[config.mk]
export PLATFORM = ihp-sg13g2
export DESIGN_NAME = dispatch_ctrl_flat
export DESIGN_NICKNAME = d
export VERILOG_FILES = /design/src/rtl/dispatch_ctrl_pkg.sv /design/src/rtl/dispatch_ctrl_if.sv /design/src/rtl/dispatch_ctrl.sv /design/src/flat_wrapper.sv
export SDC_FILE = /design/constraint.sdc
export NUM_CORES = 1
export LEC_CHECK = 0
export ABC_AREA = 1
export BUFFER_PORTS_ARGS = -buffer_cell sg13g2_buf_2
export CORE_AREA = 35 35 198 233
export CTS_BUF_LIST = sg13g2_buf_4
export CTS_CLUSTER_DIAMETER = 40
export DETAILED_ROUTE_END_ITERATION = 7
export DIE_AREA = 0 0 233 268
export GPL_TIMING_DRIVEN = 0
export REMOVE_ABC_BUFFERS = 1
export SYNTH_ARGS = -nofsm -noshare
export SYNTH_HDL_FRONTEND = slang
export SYNTH_SLANG_ARGS = --single-unit
[constraint.sdc]
create_clock -name clk_in -period 1.11 [get_ports clk_in]
set_input_delay 0.111 -clock clk_in [delete_from_list [all_inputs] [get_ports clk_in]]
set_output_delay 0.111 -clock clk_in [all_outputs]
set_load 0.03 [all_outputs]
[src/rtl/dispatch_ctrl_pkg.sv]
// Shared types and constants for the dispatch stage: field widths, op classes,
// opcodes, the held-instruction record and the dispatch FSM states.
package dispatch_ctrl_pkg;

  localparam int unsigned AddrWidth   = 32;
  localparam int unsigned OpTypeWidth = 3;
  localparam int unsigned OpWidth     = 7;
  localparam int unsigned RegWidth    = 5;
  localparam int unsigned DataWidth   = 32;

  typedef enum logic [OpTypeWidth-1:0] {
    OpNop    = 3'd0,
    OpArith  = 3'd1,
    OpLoad   = 3'd2,
    OpSave   = 3'd3,
    OpJump   = 3'd4,
    OpBranch = 3'd5
  } op_type_e;

  localparam logic [OpWidth-1:0] OpcAddi = 7'b0010011;
  localparam logic [OpWidth-1:0] OpcAdd  = 7'b0110011;
  localparam logic [OpWidth-1:0] OpcLw   = 7'b0000011;
  localparam logic [OpWidth-1:0] OpcSw   = 7'b0100011;
  localparam logic [OpWidth-1:0] OpcBeq  = 7'b1100011;
  localparam logic [OpWidth-1:0] OpcJal  = 7'b1101111;

  typedef enum logic {StIdle, StHold} state_e;

  typedef struct packed {
    logic [AddrWidth-1:0] pc;
    op_type_e             op_type;
    logic [OpWidth-1:0]   opcode;
    logic [RegWidth-1:0]  rs1;
    logic [RegWidth-1:0]  rs2;
    logic [RegWidth-1:0]  rd;
    logic [DataWidth-1:0] imm;
  } instr_t;

  // Memory ops go to the load/store buffer; everything else to the reservation station.
  function automatic logic is_lsb_op(op_type_e op);
    return (op == OpLoad) || (op == OpSave);
  endfunction

endpackage

[src/rtl/dispatch_ctrl_if.sv]
// Decoder-side and backend-side handshake bundle of the dispatch stage.
// The slave modport is the dispatch controller; master is its environment.
interface dispatch_ctrl_if
  import dispatch_ctrl_pkg::*;
#(
  parameter int unsigned ROB_TAG_WIDTH = 4
);

  logic                     rdy_dec_in;
  logic [AddrWidth-1:0]     pc_dec_in;
  logic [OpTypeWidth-1:0]   op_type_dec_in;
  logic [OpWidth-1:0]       opcode_dec_in;
  logic [RegWidth-1:0]      rs1_dec_in;
  logic [RegWidth-1:0]      rs2_dec_in;
  logic [RegWidth-1:0]      rd_dec_in;
  logic [DataWidth-1:0]     imm_dec_in;
  logic                     rdy_dispatch_dec_out;

  logic                     rob_full_in;
  logic                     rs_full_in;
  logic                     lsb_full_in;
  logic [ROB_TAG_WIDTH-1:0] rob_tag_in;

  logic                     rob_alloc_out;
  logic                     rs_issue_out;
  logic                     lsb_issue_out;
  logic [AddrWidth-1:0]     pc_out;
  logic [OpTypeWidth-1:0]   op_type_out;
  logic [OpWidth-1:0]       opcode_out;
  logic [RegWidth-1:0]      rs1_out;
  logic [RegWidth-1:0]      rs2_out;
  logic [RegWidth-1:0]      rd_out;
  logic [DataWidth-1:0]     imm_out;
  logic [ROB_TAG_WIDTH-1:0] tag_out;

  modport slave (
    input  rdy_dec_in, pc_dec_in, op_type_dec_in, opcode_dec_in, rs1_dec_in, rs2_dec_in,
           rd_dec_in, imm_dec_in, rob_full_in, rs_full_in, lsb_full_in, rob_tag_in,
    output rdy_dispatch_dec_out, rob_alloc_out, rs_issue_out, lsb_issue_out, pc_out,
           op_type_out, opcode_out, rs1_out, rs2_out, rd_out, imm_out, tag_out
  );

  modport master (
    output rdy_dec_in, pc_dec_in, op_type_dec_in, opcode_dec_in, rs1_dec_in, rs2_dec_in,
           rd_dec_in, imm_dec_in, rob_full_in, rs_full_in, lsb_full_in, rob_tag_in,
    input  rdy_dispatch_dec_out, rob_alloc_out, rs_issue_out, lsb_issue_out, pc_out,
           op_type_out, opcode_out, rs1_out, rs2_out, rd_out, imm_out, tag_out
  );

endinterface

[src/rtl/dispatch_ctrl.sv]
// Single-entry dispatch buffer between decoder and ROB/RS/LSB, one issue per cycle.
// Define DISPATCH_STALL_CNT_EN to build the stall-cycle counter on stall_cnt_out.
module dispatch_ctrl
  import dispatch_ctrl_pkg::*;
#(
  parameter int unsigned ROB_TAG_WIDTH = 4
) (
  input  logic                 clk_in,
  input  logic                 rst_n_in,
  input  logic                 rdy_in,
  input  logic                 clear_in,
  dispatch_ctrl_if.slave       bus,
  output logic [31:0]          stall_cnt_out
);

  state_e                   state_q, state_d;
  instr_t                   hold_q;
  instr_t                   dec_instr;
  logic [ROB_TAG_WIDTH-1:0] tag;
  logic                     in_hold;
  logic                     to_lsb;
  logic                     target_full;
  logic                     issue_now;
  logic                     accept;
  logic                     load;

  assign dec_instr = '{
    pc:      bus.pc_dec_in,
    op_type: op_type_e'(bus.op_type_dec_in),
    opcode:  bus.opcode_dec_in,
    rs1:     bus.rs1_dec_in,
    rs2:     bus.rs2_dec_in,
    rd:      bus.rd_dec_in,
    imm:     bus.imm_dec_in
  };

  assign tag         = bus.rob_tag_in;
  assign in_hold     = (state_q == StHold);
  assign to_lsb      = is_lsb_op(hold_q.op_type);
  assign target_full = to_lsb ? bus.lsb_full_in : bus.rs_full_in;
  // Reset gates the handshakes combinationally so they drop the moment rst_n_in falls.
  assign issue_now   = rst_n_in & in_hold & rdy_in & ~clear_in & ~bus.rob_full_in & ~target_full;
  assign accept      = rst_n_in & rdy_in & ~clear_in & bus.rdy_dec_in & (~in_hold | issue_now);
  assign load        = accept & (dec_instr.op_type != OpNop);

  always_comb begin
    state_d = state_q;
    if (rdy_in) begin
      if (clear_in) begin
        state_d = StIdle;
      end else if (load) begin
        state_d = StHold;
      end else if (issue_now) begin
        state_d = StIdle;
      end
    end
  end

  always_ff @(posedge clk_in or negedge rst_n_in) begin
    if (!rst_n_in) begin
      state_q <= StIdle;
      hold_q  <= '0;
    end else begin
      state_q <= state_d;
      if (load) begin
        hold_q <= dec_instr;
      end
    end
  end

  always_comb begin
    bus.rdy_dispatch_dec_out = accept;
    bus.rob_alloc_out        = issue_now;
    bus.rs_issue_out         = issue_now & ~to_lsb;
    bus.lsb_issue_out        = issue_now & to_lsb;
    bus.tag_out              = '0;
    bus.pc_out               = '0;
    bus.op_type_out          = '0;
    bus.opcode_out           = '0;
    bus.rs1_out              = '0;
    bus.rs2_out              = '0;
    bus.rd_out               = '0;
    bus.imm_out              = '0;
    if (issue_now) begin
      bus.tag_out = tag;
    end
    if (in_hold) begin
      bus.pc_out      = hold_q.pc;
      bus.op_type_out = hold_q.op_type;
      bus.opcode_out  = hold_q.opcode;
      bus.rs1_out     = hold_q.rs1;
      bus.rs2_out     = hold_q.rs2;
      bus.rd_out      = hold_q.rd;
      bus.imm_out     = hold_q.imm;
    end
  end

`ifdef DISPATCH_STALL_CNT_EN
  logic [31:0] stall_cnt_q;

  // Counts cycles a held instruction was blocked by a full resource; clear does not reset it.
  always_ff @(posedge clk_in or negedge rst_n_in) begin
    if (!rst_n_in) begin
      stall_cnt_q <= '0;
    end else if (in_hold && rdy_in && !clear_in && !issue_now) begin
      stall_cnt_q <= stall_cnt_q + 32'd1;
    end
  end

  assign stall_cnt_out = stall_cnt_q;
`else
  assign stall_cnt_out = '0;
`endif

endmodule
[src/flat_wrapper.sv]
// flat-port wrapper written by rule: the top's interface ports become plain ports
module dispatch_ctrl_flat import dispatch_ctrl_pkg::*;
#(
  parameter int unsigned ROB_TAG_WIDTH = 4
)
  (clk_in, rst_n_in, rdy_in, clear_in, stall_cnt_out, bus_rdy_dec_in, bus_pc_dec_in, bus_op_type_dec_in, bus_opcode_dec_in, bus_rs1_dec_in, bus_rs2_dec_in, bus_rd_dec_in, bus_imm_dec_in, bus_rob_full_in, bus_rs_full_in, bus_lsb_full_in, bus_rob_tag_in, bus_rdy_dispatch_dec_out, bus_rob_alloc_out, bus_rs_issue_out, bus_lsb_issue_out, bus_pc_out, bus_op_type_out, bus_opcode_out, bus_rs1_out, bus_rs2_out, bus_rd_out, bus_imm_out, bus_tag_out);
  dispatch_ctrl_if #(.ROB_TAG_WIDTH(ROB_TAG_WIDTH)) bus_i ();
  input  logic clk_in;
  input  logic rst_n_in;
  input  logic rdy_in;
  input  logic clear_in;
  output logic [31:0] stall_cnt_out;
  input wire logic [$bits(bus_i.rdy_dec_in)-1:0] bus_rdy_dec_in;
  input wire logic [$bits(bus_i.pc_dec_in)-1:0] bus_pc_dec_in;
  input wire logic [$bits(bus_i.op_type_dec_in)-1:0] bus_op_type_dec_in;
  input wire logic [$bits(bus_i.opcode_dec_in)-1:0] bus_opcode_dec_in;
  input wire logic [$bits(bus_i.rs1_dec_in)-1:0] bus_rs1_dec_in;
  input wire logic [$bits(bus_i.rs2_dec_in)-1:0] bus_rs2_dec_in;
  input wire logic [$bits(bus_i.rd_dec_in)-1:0] bus_rd_dec_in;
  input wire logic [$bits(bus_i.imm_dec_in)-1:0] bus_imm_dec_in;
  input wire logic [$bits(bus_i.rob_full_in)-1:0] bus_rob_full_in;
  input wire logic [$bits(bus_i.rs_full_in)-1:0] bus_rs_full_in;
  input wire logic [$bits(bus_i.lsb_full_in)-1:0] bus_lsb_full_in;
  input wire logic [$bits(bus_i.rob_tag_in)-1:0] bus_rob_tag_in;
  output wire logic [$bits(bus_i.rdy_dispatch_dec_out)-1:0] bus_rdy_dispatch_dec_out;
  output wire logic [$bits(bus_i.rob_alloc_out)-1:0] bus_rob_alloc_out;
  output wire logic [$bits(bus_i.rs_issue_out)-1:0] bus_rs_issue_out;
  output wire logic [$bits(bus_i.lsb_issue_out)-1:0] bus_lsb_issue_out;
  output wire logic [$bits(bus_i.pc_out)-1:0] bus_pc_out;
  output wire logic [$bits(bus_i.op_type_out)-1:0] bus_op_type_out;
  output wire logic [$bits(bus_i.opcode_out)-1:0] bus_opcode_out;
  output wire logic [$bits(bus_i.rs1_out)-1:0] bus_rs1_out;
  output wire logic [$bits(bus_i.rs2_out)-1:0] bus_rs2_out;
  output wire logic [$bits(bus_i.rd_out)-1:0] bus_rd_out;
  output wire logic [$bits(bus_i.imm_out)-1:0] bus_imm_out;
  output wire logic [$bits(bus_i.tag_out)-1:0] bus_tag_out;
  assign bus_i.rdy_dec_in = bus_rdy_dec_in;
  assign bus_i.pc_dec_in = bus_pc_dec_in;
  assign bus_i.op_type_dec_in = bus_op_type_dec_in;
  assign bus_i.opcode_dec_in = bus_opcode_dec_in;
  assign bus_i.rs1_dec_in = bus_rs1_dec_in;
  assign bus_i.rs2_dec_in = bus_rs2_dec_in;
  assign bus_i.rd_dec_in = bus_rd_dec_in;
  assign bus_i.imm_dec_in = bus_imm_dec_in;
  assign bus_i.rob_full_in = bus_rob_full_in;
  assign bus_i.rs_full_in = bus_rs_full_in;
  assign bus_i.lsb_full_in = bus_lsb_full_in;
  assign bus_i.rob_tag_in = bus_rob_tag_in;
  assign bus_rdy_dispatch_dec_out = bus_i.rdy_dispatch_dec_out;
  assign bus_rob_alloc_out = bus_i.rob_alloc_out;
  assign bus_rs_issue_out = bus_i.rs_issue_out;
  assign bus_lsb_issue_out = bus_i.lsb_issue_out;
  assign bus_pc_out = bus_i.pc_out;
  assign bus_op_type_out = bus_i.op_type_out;
  assign bus_opcode_out = bus_i.opcode_out;
  assign bus_rs1_out = bus_i.rs1_out;
  assign bus_rs2_out = bus_i.rs2_out;
  assign bus_rd_out = bus_i.rd_out;
  assign bus_imm_out = bus_i.imm_out;
  assign bus_tag_out = bus_i.tag_out;
  dispatch_ctrl #(.ROB_TAG_WIDTH(ROB_TAG_WIDTH)) u_core (.clk_in(clk_in), .rst_n_in(rst_n_in), .rdy_in(rdy_in), .clear_in(clear_in), .bus(bus_i), .stall_cnt_out(stall_cnt_out));
endmodule
[ihp-sg13g2_excerpts/config.mk]
# From ihp-sg13g2/config.mk (excerpt)
# A value set with ?= is a default, which the design's own settings replace.
export DONT_USE_CELLS += \
sg13g2_lgcp_1 \
sg13g2_sighold \
sg13g2_slgcp_1 \
sg13g2_dfrbp_2
export IO_PLACER_V ?= Metal2
export IO_PLACER_H ?= Metal3
export CORE_MARGIN ?= 17.5
export PLACE_DENSITY ?= 0.65
export MIN_ROUTING_LAYER    ?= Metal2
export MAX_ROUTING_LAYER    ?= Metal5
[ihp-sg13g2_excerpts/tech.lef]
# From ihp-sg13g2/lef/sg13g2_tech.lef (excerpt)
LAYER Metal1
  TYPE ROUTING ;
  DIRECTION HORIZONTAL ;
  PITCH 0.42 ;
  WIDTH 0.16 ;
END Metal1
LAYER Metal2
  TYPE ROUTING ;
  DIRECTION VERTICAL ;
  PITCH 0.48 ;
  WIDTH 0.20 ;
END Metal2
LAYER Metal3
  TYPE ROUTING ;
  DIRECTION HORIZONTAL ;
  PITCH 0.42 ;
  WIDTH 0.20 ;
END Metal3
LAYER Metal4
  TYPE ROUTING ;
  DIRECTION VERTICAL ;
  PITCH 0.48 ;
  WIDTH 0.20 ;
END Metal4
LAYER Metal5
  TYPE ROUTING ;
  DIRECTION HORIZONTAL ;
  PITCH 0.42 ;
  WIDTH 0.20 ;
END Metal5
# From ihp-sg13g2/lef/sg13g2_stdcell.lef (excerpt)
SITE CoreSite
  CLASS CORE ;
  SIZE 0.48 BY 3.78 ;
END CoreSite
[ihp-sg13g2_excerpts/setRC.tcl]
# From ihp-sg13g2/setRC.tcl (excerpt)
# kohm/um and pF/um, for estimates until the routed wires are extracted.
set_layer_rc -layer Metal2 -resistance 2.53519E-03 -capacitance 1.69121E-04
set_layer_rc -layer Metal3 -resistance 1.54329E-03 -capacitance 1.82832E-04
set_layer_rc -layer Metal4 -resistance 6.31424E-04 -capacitance 1.66454E-04
set_layer_rc -layer Metal5 -resistance 6.84051E-04 -capacitance 8.57431E-05
set_wire_rc -signal -resistance 2.07259E-03 -capacitance 1.73072E-04
set_wire_rc -clock -resistance 2.48603E-03 -capacitance 1.44812E-04
[ihp-sg13g2_excerpts/cells.lib]
/* Parts of the Liberty data used for synthesis and timing (excerpt, values as in the source). It
   holds, for a selection of cell families, the type with the most instances after synthesis (run
   1). Some cells of the worst setup path after synthesis (run 1) are included. Delay tables are
   given for some arcs of that path. The other tables are samples, cut to their first index points.
   Other cells, attributes and tables are omitted. */
/* ihp-sg13g2/lib/sg13g2_stdcell_typ_1p20V_25C.lib */
library (sg13g2_stdcell_typ_1p20V_25C) {
  delay_model : table_lookup;
  capacitive_load_unit (1,pf);
  leakage_power_unit : "1pW";
  time_unit : "1ns";
  voltage_unit : "1V";
  nom_temperature : 25;
  nom_voltage : 1.2;
  operating_conditions (sg13g2_stdcell_typ_1p20V_25C) {
    process : 1;
    temperature : 25;
    voltage : 1.2;
  }
  lu_table_template (TIMING_DELAY_7x7ds1) {
    variable_1 : input_net_transition;
    variable_2 : total_output_net_capacitance;
  }
  power_lut_template (passive_POWER_7x1ds1) {
    variable_1 : input_transition_time;
  }
  cell (sg13g2_buf_8) {
    area : 23.5872;
    pin (X) {
      direction : "output";
      function : "A";
      max_capacitance : 2.4;
      timing () {
        related_pin : "A";
        timing_sense : positive_unate;
        timing_type : combinational;
        cell_fall (TIMING_DELAY_7x7ds1) {
          index_1 ("0.0186, 0.0966, 0.174, 0.3294, 0.6408, 1.263, 2.5074");
          index_2 ("0.001, 0.1872, 0.312, 0.5184, 0.864, 1.44, 2.4");
          values ( \
            "0.0630408, 0.128584, 0.164302, 0.222447, 0.319423, 0.480942, 0.749679", \
            "0.100198, 0.166951, 0.202729, 0.260967, 0.357986, 0.519298, 0.787991", \
            "0.124937, 0.193854, 0.229647, 0.287936, 0.384826, 0.546217, 0.814808", \
            "0.160674, 0.234479, 0.270332, 0.328381, 0.425315, 0.58644, 0.855168", \
            "0.209615, 0.292884, 0.329405, 0.386781, 0.483137, 0.643491, 0.912004", \
            "0.270826, 0.368124, 0.405768, 0.465241, 0.5607, 0.720198, 0.98756", \
            "0.347584, 0.465706, 0.509064, 0.569767, 0.666411, 0.82741, 1.09411" \
          );
        }
      }
    }
    pin (A) {
      direction : "input";
      capacitance : 0.00856578;
    }
  }
  cell (sg13g2_dfrbpq_1) {
    area : 48.9888;
    cell_leakage_power : 510.516;
    pin (Q) {
      direction : "output";
      function : "IQ";
      max_capacitance : 0.3;
    }
    pin (CLK) {
      direction : "input";
      capacitance : 0.00276968;
      internal_power () {
        rise_power (passive_POWER_7x1ds1) {
          index_1 ("0.0186, 0.0966");
          values ( \
            "0.0110468, 0.0106605" \
          );
        }
      }
    }
    pin (D) {
      direction : "input";
      capacitance : 0.00141962;
    }
    pin (RESET_B) {
      direction : "input";
      capacitance : 0.00508666;
    }
    ff (IQ,IQN) {
      clear : "RESET_B'";
      clocked_on : "CLK";
      next_state : "D";
    }
  }
  cell (sg13g2_inv_1) {
    area : 5.4432;
    cell_leakage_power : 63.0032;
    pin (Y) {
      direction : "output";
      function : "!(A)";
      max_capacitance : 0.3;
      timing () {
        related_pin : "A";
        timing_sense : negative_unate;
        timing_type : combinational;
        cell_fall (TIMING_DELAY_7x7ds1) {
          index_1 ("0.0186, 0.0966, 0.174, 0.3294, 0.6408, 1.263, 2.5074");
          index_2 ("0.001, 0.0234, 0.039, 0.0648, 0.108, 0.18, 0.3");
          values ( \
            "0.0198838, 0.0721482, 0.106608, 0.163526, 0.258838, 0.417664, 0.68239", \
            "0.0396842, 0.11785, 0.155482, 0.21366, 0.309006, 0.467732, 0.732414", \
            "0.0504068, 0.151895, 0.196172, 0.259858, 0.357974, 0.517016, 0.781368", \
            "0.0639681, 0.20284, 0.259958, 0.33725, 0.447722, 0.613551, 0.87889", \
            "0.0825663, 0.278092, 0.355484, 0.457674, 0.59548, 0.788178, 1.07181", \
            "0.10692, 0.382434, 0.493138, 0.633677, 0.820791, 1.06594, 1.40599", \
            "0.138582, 0.518518, 0.678865, 0.883179, 1.1421, 1.4823, 1.92415" \
          );
        }
      }
    }
    pin (A) {
      direction : "input";
      capacitance : 0.00286745;
    }
  }
  cell (sg13g2_nand2_1) {
    area : 7.2576;
    cell_leakage_power : 81.2456;
    pin (Y) {
      direction : "output";
      function : "!(A*B)";
      max_capacitance : 0.3;
    }
    pin (A) {
      direction : "input";
      capacitance : 0.00288593;
    }
    pin (B) {
      direction : "input";
      capacitance : 0.00297812;
    }
  }
}
; ---- Word level (Yosys, flattened, before mapping)
; Cells that the tools add are included.
[word_totals]
n_memories = 0
regBits = 90
mem_bits_ro = 0
out_inout_bits = 129
ramBits = 0
latchBits = 0
input_bits = 101
[classes]
mux = 12
n_addsub = 0
magnitude_cmp = 0
shifts = 0
n_eq_ne = 2
multipliers = 0
bitwise_logic = 18
reduce_logical = 4
div_mod_pow = 0
[ops]
columns = cell, n
row1 = $mux 32, 2
row2 = $mux 5, 3
row3 = $and 1x1->1, 12
row4 = $mux 7, 1
row5 = $eq 3x2->1 const B, 2
row6 = $reduce_bool 3->1, 2
row7 = $not 1->1, 5
row8 = $mux 1, 4
row9 = $mux 4, 1
row10 = $mux 3, 1
row11 = $reduce_and 2->1, 1
row12 = $logic_or 1x1->1, 1
row13 = $or 1x1->1, 1

; ---- Logic depth before layout (Yosys ltp)
; Gate-level depths: netlist (run 1).
[depth]
depth_word = 10
ltp_mapped = 11

; ---- Least setup slack after synthesis (run 1)
; No wires, ideal clock.
[synth_path]
path_type = reg-to-reg
from = register u_core.hold_q[55] in the netlist's numbering
to = register u_core.hold_q[56] in the netlist's numbering
path_stages_with_launch = 11
slack_ps = 35
arrival_ps = 956
required_ps = 992
period_less_slack_ps = 1075
setup_time_ps = 118
path_cell_list = dfrbpq_1 > inv_1 > nor3_1 > o21ai_1 > buf_4 > nand2_2 > nand3_1 > buf_8 > buf_16 > nand2_2 > nand2_2
[synth_between]
elab_chain_cells = 8
word_cells_on_any_way = 9
classes_between = eq/ne (2) / mux (1) / bitwise (5) / reduce/logical (1)
[synth_lines]
columns = element, line_no
row1 = start: declaration, dispatch_ctrl.sv:17  ; instr_t hold_q;
row2 = start signal: assignment, dispatch_ctrl.sv:66  ; hold_q <= dec_instr;
row3 = $eq 3x2->1, dispatch_ctrl_pkg.sv:41  ; return (op == OpLoad) || (op == OpSave);
row4 = $logic_or 1x1->1 *, dispatch_ctrl_pkg.sv:41
row5 = $mux 1 *, dispatch_ctrl.sv:40  ; assign target_full = to_lsb ? bus.lsb_full_in : bus.rs_full_in;
row6 = $not 1->1 *, dispatch_ctrl.sv:42  ; assign issue_now = rst_n_in & in_hold & rdy_in & ~clear_in & ~bus.rob_full_in & ~target_full;
row7 = $and 1x1->1 *, dispatch_ctrl.sv:42
row8 = $or 1x1->1 *, dispatch_ctrl.sv:43  ; assign accept = rst_n_in & rdy_in & ~clear_in & bus.rdy_dec_in & (~in_hold | issue_now);
row9 = $and 1x1->1 *, dispatch_ctrl.sv:43
row10 = $and 1x1->1 *, dispatch_ctrl.sv:44  ; assign load = accept & (dec_instr.op_type != OpNop);
; Mark *: on every way between the ends. The rest lies on a longest branch, timed or not.
; A chain may end at the register's enable or synchronous reset.

; ---- Final worst setup path (run 1)
[layout_path]
from = input rst_n_in
to = register u_core.hold_q[22] in the netlist's numbering
[layout_between]
elab_chain_cells = 8
word_cells_on_any_way = 11
classes_between = bitwise (11)
[layout_lines]
columns = element, line_no
row1 = start: declaration, flat_wrapper.sv:9  ; input logic rst_n_in;
row2 = $and 1x1->1 (5 in a row), dispatch_ctrl.sv:42
row3 = $or 1x1->1, dispatch_ctrl.sv:43
row4 = $and 1x1->1 *, dispatch_ctrl.sv:43
row5 = $and 1x1->1 *, dispatch_ctrl.sv:44
; Marked as above.

; ---- The excerpt's cells in the synthesized netlist (run 1)
[synth_cells_by_type]
columns = cell, n, area_um2
row1 = nand2_1, 178, 1291.9
row2 = inv_1, 95, 517.1
row3 = dfrbpq_1, 90, 4409.0
row4 = buf_8, 2, 47.2
row5 = types not in the excerpt (17), 281, 3109.9
row6 = total, 646, 9375.0

; ---- Cell delays on the worst setup path before layout (run 1)
; No wires, ideal clock.
[synth_launch]
path_type = reg-to-reg
launch_clock_arrival_ns = 0.0000
[synth_arcs]
columns = cell, pins, edge_in_out, input_transition_ns, output_load_pF, arc_delay_ns, t_out_ns
row1 = dfrbpq_1, CLK to Q, rise to rise, 0.0000, 0.0149, 0.1877, 0.1877
row2 = inv_1, A to Y, rise to fall, 0.0705, 0.0028, 0.0387, 0.2264
row3 = nor3_1, C to Y, fall to rise, 0.0254, 0.0058, 0.0999, 0.3264
row4 = o21ai_1, A1 to Y, rise to fall, 0.1121, 0.0036, 0.0886, 0.4150
row5 = buf_4, A to X, fall to fall, 0.0507, 0.0197, 0.0909, 0.5058
row6 = nand2_2, A to Y, fall to rise, 0.0310, 0.0116, 0.0396, 0.5455
row7 = nand3_1, A to Y, rise to fall, 0.0396, 0.0084, 0.0970, 0.6425
row8 = buf_8, A to X, fall to fall, 0.0961, 0.1509, 0.1537, 0.7962
row9 = buf_16, A to X, fall to fall, 0.0721, 0.0550, 0.0982, 0.8944
row10 = nand2_2, A to Y, fall to rise, 0.0279, 0.0057, 0.0297, 0.9241
row11 = nand2_2, A to Y, rise to fall, 0.0314, 0.0014, 0.0322, 0.9563
[synth_capture]
arrival_ns = 0.9563
required_ns = 0.9916
slack_ns = 0.0353

==> reports/metrics.yaml, run 1 <==
synthesis:
  avgSynthCellArea_um2: 14.51
  ys_ff_latch: 90
  dominantRegCellSynth: "dfrbpq_1"
  netlist_area_um2: 9375
  yosysUniqueCellTypes: 21
  ys_top_cells_by_area: "dfrbpq_1, nand2_1, nand2_2"
  yosysSeqAreaShare: 0.4703
  synth_top_area_share: 0.4703
  yosysTopAreaCell: "dfrbpq_1"
  yosysWarnings: 1
  syn_inst: 646
detailed_routing:
  wl_mm: 34.62
  viasPerCell: 5.478
  wl_metal4_mm: 1.141
  routedWlPerCell_um: 33.87
  vias: 5599
  wirelength_metal2_mm: 18.97
  first_iter_violations: 347
  dr.max_layer_used: "Metal5"
  ant_nets: 0
  route.metal3.wl_mm: 14.48
  dr.pass1.iters: 4
  remaining_drc_errors: 0
clocking:
  path_clk_slew_ps: 50
  htreeDepth: 4
  clockBufferDepth: 2
  clk_latency_ps: 300
  clock_sinks: 90
  cts-root-buf: "buf_4"
  cts-buffers-inserted: 17
  cts_tree: "built"
sta:
  hold_viol: 0
  drv_slew: 0
  finalCriticalPeriod_ps: 1555
  rsz0062_at_grt: "true"
  post-route-period-util: 1.401
  layout_setup_ws_ps: -445.0
  drv_fanout: 1
  tightest_slew_ps: 283.1
  final.setup_skew_ps: 3.933
  setup_viol: 180
  max_slew_margin: 0.8871
  max_freq_mhz: 643.1
floorplan:
  dieArea_um2: 62440
  start_util: 0.2989
  die_y_um: 268
  core_um2: 31370
  pin_count: 230
  n_tap_cell: 0
  num_rows: 51
  die_w_um: 233
min_path:
  hp-class: "in2reg"
finish:
  fin_cells: 1022
  syn2layout_area_growth_pct: 65.61
  fillers: 1771
  num-nets-final: 1119
  final_layout_size_suffix_gt1_frac: 0.4628
  antenna_cells: 0
  utilization: 0.4949
setup_path:
  crit_family: "buffers and inverters"
  cp_max_fo: 8
  start_kind: "input pin"
  worstSetupPathType: "in2reg"
  crit_path_end_kind: "flip-flop"
  path_cells: "buf_2, buf_4, nand3_1, nor2b_2, buf_2, buf_4, buf_4, nand3_1, buf_8, buf_16, buf_16, buf_16, nand2_2, nand2_1"
  critPathRequiredTime_ps: 1300
  arrival_ps: 1740
  crit_buf_inv: 9
  crit_slowest_cell: "buf_4"
  slowest_delay_ps: 180
placement:
  dp.cells: 883
  place_congestion: 0.5604
  portBuffers: 197
  dp_hpwl_mm: 25.00
grt:
  grt_max_degree: 17
  grt_pass1_wl_mm: 46.73
  grt_antenna_before_repair: 0
  grt_pass1_vias: 5642
  grt_use_total: 0.06839
  gr-total-overflow: 0
flow_run:
  drv_cap: 0
power:
  leakage_nw: 1161
  power_density_nw_per_um2: 765.7
  ir_worst_vdd_mv: 12.12
status:
  violations: "fanout limit, setup timing"
  outcome: "finished, violations left"
-- cells by family after synthesis --
logic type      count (synthesis)  synth area share
compound gates                  3          0.002903
flops                          90            0.4703
simple gates                  373            0.3615
other cells                     1         0.0007741
buf+inv                       179            0.1645
-- power by group --
part | internal, W | total, W | switching (W)
combinational | 0.00229 | 0.00439 | 0.00210
clock | 0.000577 | 0.00138 | 0.000805
sequential | 0.00568 | 0.00612 | 0.000440
-- flip-flops by register name (all words and copies together) (netlist names) --
register	count
u_core.hold_q	89
u_core.in_hold	1
-- worst paths after layout --
path / endpoint / slack [ps] / depth (start not counted) / startpoint
hold reg to reg: u_core.hold_q[33] / 290 / 2 / u_core.hold_q[33]
setup / recovery: u_core.hold_q[22] / -440 / 14 / rst_n_in
min in group asynchronous: u_core.in_hold / 110 / 1 / rst_n_in
max in group asynchronous: u_core.hold_q[35] / 70 / 4 / rst_n_in
setup reg to reg: u_core.hold_q[22] / -440 / 16 / u_core.in_hold
hold / removal: u_core.in_hold / 50 / 4 / clear_in
-- Yosys cell counts, types with 3 or more instances --
cell and count:
buf_2 10, buf_4 3, buf_1 59, nand3_1 3
buf_16 9, nor2b_1 7, nand2_2 91, dfrbpq_1 90
inv_1 95, nand2_1 178, nand4_1 88
-- worst reg2reg max path, stage delays in order, from the launching register on --
cell and delay, ps:
dfrbpq_2 200, buf_8 80, buf_16 70, inv_8 20, nor2_2 40, nor2b_2 120, o21ai_1 100, nand2_2 80
buf_8 90, buf_16 70, nand3_1 120, buf_8 140, buf_16 80, buf_16 80, buf_16 80, nand2_2 30
nand2_1 50
-- metal layers --
layer,global-route usage,vias up
Metal5,0,-
Metal4,0.001084,2
Metal3,0.1062,145
Metal2,0.1728,2678
Metal1,-,2774
-- per-stage QoR --
stage | instance area (um^2) | TNS (ps) | worst slack, ps | total power [W] | hold WS [ps]
global placement | 10370 | -1094220 | -10720 | 0.008785 | 275.4
detailed placement | 11040 | -176250 | -2228 | 0.008850 | 278.1
floorplan | 8582 | -493660 | -5278 | 0.007713 | 208.0
global route | 15530 | -65610 | -586.9 | 0.01243 | 22.68
CTS | 14010 | -54900 | -455.0 | 0.01089 | 15.98
finish | 15530 | -43270 | -445.0 | 0.01189 | 53.61
-- repair_timing --
item | in CTS | in global routing
setup endpoints to repair | 194 | 187
setup buffers | 22 | 11
endpoints found under the hold margin | 89 | 0
resized for setup | 159 | 256
hold buffers | 89 | 0
pin swaps | 4 | 5
-- layout by cell type (no fill, tap or decap), types with 32 or more instances in the layout --
master         synthesis  routed
buf_1                 59      55
buf_2                 10     132
buf_4                  3      34
buf_8                  2      93
dfrbpq_1              90      89
dlygate4sd3_1          0      89
inv_1                 95      62
inv_2                  1      38
nand2_1              178     119
nand2_2               91     150
nand4_1               88      88
tielo                  1      32
-- layout make-up --
cell class / count / area (um^2) / area share
multi-input combinational: 376 / 3641 / 0.2345
inverter: 96 / 609.6 / 0.03927
sequential: 90 / 4411 / 0.2841
timing repair buffer: 405 / 6352 / 0.4091
tie: 32 / 232.2 / 0.01496
clock buffer: 17 / 246.8 / 0.01589
clock inverter: 6 / 32.66 / 0.002104
Note: power is estimated with default switching activity, not from simulation.
==> run 2: changes to the inputs <==
- clock period: 1.11 -> 1.9 ns (I/O delays scaled with it)
==> run 2 against run 1 <==
  * The run ends with fanout limit unresolved
  * Global-route usage fell by 0.53 points
  * Final cell count fell by 11%
  * Sequential power fell by 42%
  * Wire length fell by 12%
  * Sequential cell count did not move
==> reports/metrics.yaml, run 2 (synthesis results as in run 1) <==
placement:
  place_congestion: 0.5604
  dp.cells: 883
  portBuffers: 197
  dp_hpwl_mm: 25.00
  pre_cts_ws_ps: -1517
  dpl_cell_area_um2: 11040
sta:
  max_freq_mhz: 573.2
  setup_tns_ps: 0
  max_slew_margin: 0.8887
  drv_fanout: 1
  rsz0062_at_grt: "true"
  post-route-period-util: 0.9182
  drv_slew: 0
  setup_viol: 0
  final.setup_skew_ps: 5.950
  hold_viol: 0
  tightest_slew_ps: 279.0
  layout_setup_ws_ps: 155.4
  finalCriticalPeriod_ps: 1745
finish:
  syn2layout_area_growth_pct: 23.59
  num-nets-final: 1008
  largest_reg_flops: 89
  multi_input_area_um2: 3420
  layout_commonest_cell: "buf_2"
  regArea_um2: 4411
  stdcell_area_um2: 11590
  utilization: 0.3694
  final_layout_size_suffix_gt1_frac: 0.3721
  final_cell_mix: "buf_2, nand2_1, inv_1"
  top_register: "u_core.hold_q"
  antenna_cells: 0
  fin_cells: 911
  fillers: 2140
setup_path:
  critPathRequiredTime_ps: 1710
  cp_max_fo: 8
  worstSetupPathType: "reg2out"
  crit_path_end_kind: "primary output"
  arrival_ps: 1550
  r2r_slack_ps: 170
  start_kind: "flip-flop"
power:
  power_density_nw_per_um2: 514.3
  ir_worst_vdd_mv: 9.725
  leakage_nw: 1277
grt:
  grt_antenna_before_repair: 0
  grt_pass1_wl_mm: 42.54
  grt_pass1_vias: 5096
  grt_max_degree: 17
  grt_use_total: 0.06309
  gr-total-overflow: 0
detailed_routing:
  dr.pass1.iters: 4
  first_iter_violations: 228
  viasPerCell: 5.355
  vias: 4878
  ant_nets: 0
  remaining_drc_errors: 0
  routedWlPerCell_um: 33.33
  wl_mm: 30.37
status:
  violations: "fanout limit"
  outcome: "finished, violations left"
floorplan:
  dieArea_um2: 62440
  num_rows: 51
  start_util: 0.2989
  pin_count: 230
  n_tap_cell: 0
  die_w_um: 233
  die_y_um: 268
  core_um2: 31370
clocking:
  clockBufferDepth: 2
  clock_sinks: 90
  clk_latency_ps: 300
  cts-root-buf: "buf_4"
  htreeDepth: 4
  cts_tree: "built"
  path_clk_slew_ps: 50
  cts-buffers-inserted: 17
flow_run:
  drv_cap: 0
min_path:
  hp-class: "in2reg"
## run 2: worst paths after layout
check                             startpoint                        to  cells after the start
setup reg to reg              u_core.in_hold         u_core.hold_q[34]                     13
hold / removal             bus_pc_dec_in[12]         u_core.hold_q[69]                      3
setup / recovery              u_core.in_hold  bus_rdy_dispatch_dec_out                     11
max in group asynchronous           rst_n_in         u_core.hold_q[35]                      4
hold reg to reg            u_core.hold_q[42]         u_core.hold_q[42]                      2
min in group asynchronous           rst_n_in            u_core.in_hold                      2
## run 2: power breakdown
group	total (W)	switching (W)	internal, W
clock network	0.000802	0.000465	0.000337
logic	0.00160	0.000994	0.000610
registers	0.00355	0.000235	0.00332
total	0.00596	0.00169	0.00426
## run 2: area by class of cell
class / count / area share
Inverter: 96 / 0.04526
Clock buffer: 17 / 0.02130
Tie cell: 32 / 0.02004
Multi-Input combinational cell: 376 / 0.2952
Sequential cell: 90 / 0.3807
Clock inverter: 6 / 0.002819
Timing Repair Buffer: 294 / 0.2347
## run 2: routing by layer
layer / GRT usage / wire length [um] / vias up
Metal5: 0 / 0 / -
Metal4: 0.0006773 / 782 / 0
Metal3: 0.1039 / 13940 / 69
Metal2: 0.1524 / 15640 / 2264
Metal1: - / - / 2545
## run 2: worst max-delay path: stages (launching register included)
cell	delay, ps
dfrbpq_2	190
buf_2	110
buf_8	100
inv_1	30
nor2_1	60
nor2b_2	130
o21ai_1	110
nand2_2	100
buf_8	90
buf_2	120
and2_1	100
buf_2	120
## run 2: what timing repair did
| item | in CTS | in global routing |
|---|---|---|
| gates resized for setup | 34 | 21 |
| pin swaps | 0 | 1 |
| setup buffers | 4 | 1 |
| hold buffers | 0 | 2 |
| endpoints found under the hold margin | 0 | 2 |
| endpoints found under the setup margin | 95 | 69 |
## run 2: stage by stage
stage / power [W] / hold slack [ps]
after floorplan: 0.004506 / 268.3
after global placement: 0.005132 / 275.4
after detailed placement: 0.005170 / 278.1
after CTS: 0.005995 / 19.83
after global routing: 0.006279 / 2.270
final: 0.005960 / 50.81
==> run 3: changes to the inputs <==
--- a/config.mk
+++ b/config.mk
@@ -7,5 +7,5 @@
 export LEC_CHECK = 0
-export ABC_AREA = 1
+export ABC_AREA = 0
 export BUFFER_PORTS_ARGS = -buffer_cell sg13g2_buf_2
-export CORE_AREA = 35 35 198 233
+export CORE_AREA = 35 35 183 215
 export CTS_BUF_LIST = sg13g2_buf_4
@@ -13,5 +13,6 @@
 export DETAILED_ROUTE_END_ITERATION = 7
-export DIE_AREA = 0 0 233 268
+export DIE_AREA = 0 0 218 250
 export GPL_TIMING_DRIVEN = 0
 export REMOVE_ABC_BUFFERS = 1
+export SKIP_LAST_GASP = 1
 export SYNTH_ARGS = -nofsm -noshare
--- a/constraint.sdc
+++ b/constraint.sdc
@@ -3,2 +3,2 @@
 set_output_delay 0.19 -clock clk_in [all_outputs]
-set_load 0.03 [all_outputs]
+set_load 0.1 [all_outputs]
==> run 3 against run 2 <==
  * The flow still finishes with violations (fanout limit)
  * Largest power group unchanged
  * Setup slack lost 15 ps
  * Critical endpoint is now u_core.hold_q[34]
  * Largest cell class unchanged
  * Combinational power shrank 12%
  * Critical path depth is the same
  * Sequential power shrank 6.8%
  * Count of clock-buffer cells in the layout is the same
  * Final area shrank 15%
  * Register-to-register slack lost 30 ps
==> reports/metrics.yaml, run 3 <==
status:
  outcome: "finished, violations left"
  violations: "fanout limit"
detailed_routing:
  ant_nets: 0
  wl_metal4_um: 163
  viasPerCell: 5.367
  wl_mm: 23.49
  wirelength_metal2_mm: 13.60
  dr.max_layer_used: "Metal4"
  routedWlPerCell_um: 39.35
  dr.pass1.iters: 4
  route.metal3.wl_mm: 9.725
  remaining_drc_errors: 0
  first_iter_violations: 174
  vias: 3204
floorplan:
  n_tap_cell: 0
  core_um2: 25710
  dieArea_um2: 54500
  num_rows: 46
  pin_count: 230
  start_util: 0.2994
  die_w_um: 218
  die_y_um: 250
finish:
  layout_commonest_cell: "buf_2"
  top_register: "u_core.hold_q"
  fin_cells: 597
  largest_reg_flops: 89
  utilization: 0.3847
  antenna_cells: 0
  syn2layout_area_growth_pct: 28.48
  num-nets-final: 694
  final_cell_mix: "buf_2, and2_1, dfrbpq_1"
  final_layout_size_suffix_gt1_frac: 0.4054
power:
  leakage_nw: 1047
  power_density_nw_per_um2: 555.2
  ir_worst_vdd_mv: 6.965
setup_path:
  worstSetupPathType: "reg2reg"
  cp_max_fo: 8
  arrival_ps: 1930
  start_kind: "flip-flop"
  critPathRequiredTime_ps: 2070
  crit_path_end_kind: "flip-flop"
synthesis:
  yosysMostFrequentCell: "and2_1"
  yosysWarnings: 1
  synth_xor_area_frac: 0
  yosys-top-cells-count: "and2_1, dfrbpq_1, mux2_1"
  netlist_area_um2: 7697
  synth_mux_area_frac: 0.2070
  avgSynthCellArea_um2: 21.99
  yosysSeqAreaShare: 0.5728
  synth_top_area_share: 0.5728
  synth-compound-area-share: 0.01202
  yosysUniqueCellTypes: 21
  ys_ff_latch: 90
  ys_top_cells_by_area: "dfrbpq_1, mux2_1, and2_1"
  syn_inst: 350
  dominantRegCellSynth: "dfrbpq_1"
  synth_comb_area_leader: "multiplexers"
  yosysTopAreaCell: "dfrbpq_1"
  synth-simple-area-share: 0.1292
clocking:
  path_clk_slew_ps: 50
  clockBufferDepth: 2
  cts_tree: "built"
  htreeDepth: 4
  clock_sinks: 90
  cts-root-buf: "buf_4"
  cts-buffers-inserted: 17
  clk_latency_ps: 290
  ctsHoldBuffers: 0
sta:
  tightest_slew_ps: 252.1
  hold_viol: 0
  max_freq_mhz: 568.4
  post-route-period-util: 0.9260
  final.setup_skew_ps: 8.065
  rsz0062_at_grt: "false"
  whs_ps: 87.01
  max_slew_margin: 0.8994
  drv_slew: 0
  finalCriticalPeriod_ps: 1759
  setup_viol: 0
  drv_fanout: 1
grt:
  grt_max_degree: 17
  gr-total-overflow: 0
  grt_antenna_before_repair: 0
  grt_use_total: 0.05564
  grt_pass1_wl_mm: 31.87
  grt_pass1_vias: 3547
placement:
  dp.cells: 570
  portBuffers: 197
  place_congestion: 0.5580
  dp_hpwl_mm: 20.19
min_path:
  hp-class: "in2reg"
flow_run:
  drv_cap: 0
[run 3: metrics by stage]
stage               setup TNS (ps)  area (um^2)  power [W]  setup WS, ps
floorplan                   -93040         7337   0.004382         -1034
finish                           0         9888   0.005490         140.6
detailed placement          -56010         9444   0.004749        -967.0
global placement           -207350         9125   0.004733         -2315
CTS                              0         9830   0.005530         15.02
global route                     0         9888   0.005709         9.487
[run 3: what timing repair did]
item / 4_1_cts / 5_1_grt
endpoints found under the hold margin: 0 / 0
pin swaps: 0 / 2
setup buffers: 3 / 4
resized for setup: 21 / 3
endpoints found under the setup margin: 96 / 40
[run 3: kinds of logic after synthesis]
kind of cell / Yosys count
compound gates: 8
mux: 87
flops: 90
simple gates: 109
other cells: 1
buf+inv: 55
[run 3: critical path: stages, from the launching register on]
cell,delay (ps)
dfrbpq_2,200
buf_2,100
buf_1,110
buf_2,130
and2_1,80
or4_1,170
a21oi_2,80
buf_8,100
buf_2,130
buf_2,170
buf_2,180
mux2_2,200
[run 3: power breakdown]
group	switching (W)	total [W]	internal (W)
combinational	0.000952	0.00141	0.000460
clock	0.000430	0.000768	0.000336
sequential	0.000149	0.00331	0.00316
total	0.00153	0.00549	0.00396
[run 3: area by class of cell]
cell class / instances / area [um^2]
sequential: 90 / 4411
timing repair buffer: 245 / 2257
multi-input combinational: 204 / 2693
inverter: 3 / 16.33
clock inverter: 6 / 32.66
tie: 32 / 232.2
fill: 1622 / 15820
clock buffer: 17 / 246.8
[run 3: worst paths after layout]
check | from | to | slack (ps) | depth (start not counted)
max | u_core.in_hold | u_core.hold_q[34] | 140 | 11
min | bus_pc_dec_in[17] | u_core.hold_q[74] | 90 | 2
max reg2reg | u_core.in_hold | u_core.hold_q[34] | 140 | 11
min reg2reg | u_core.hold_q[86] | u_core.hold_q[86] | 320 | 1
max in group asynchronous | rst_n_in | u_core.hold_q[23] | 900 | 4
min in group asynchronous | rst_n_in | u_core.hold_q[8] | 160 | 1
[run 3: metal layers]
layer | GRT usage | up-vias
Metal1 | - | 1651
Metal4 | 0.0007145 | 0
Metal2 | 0.1460 | 1541
Metal5 | 0 | -
Metal3 | 0.08281 | 12
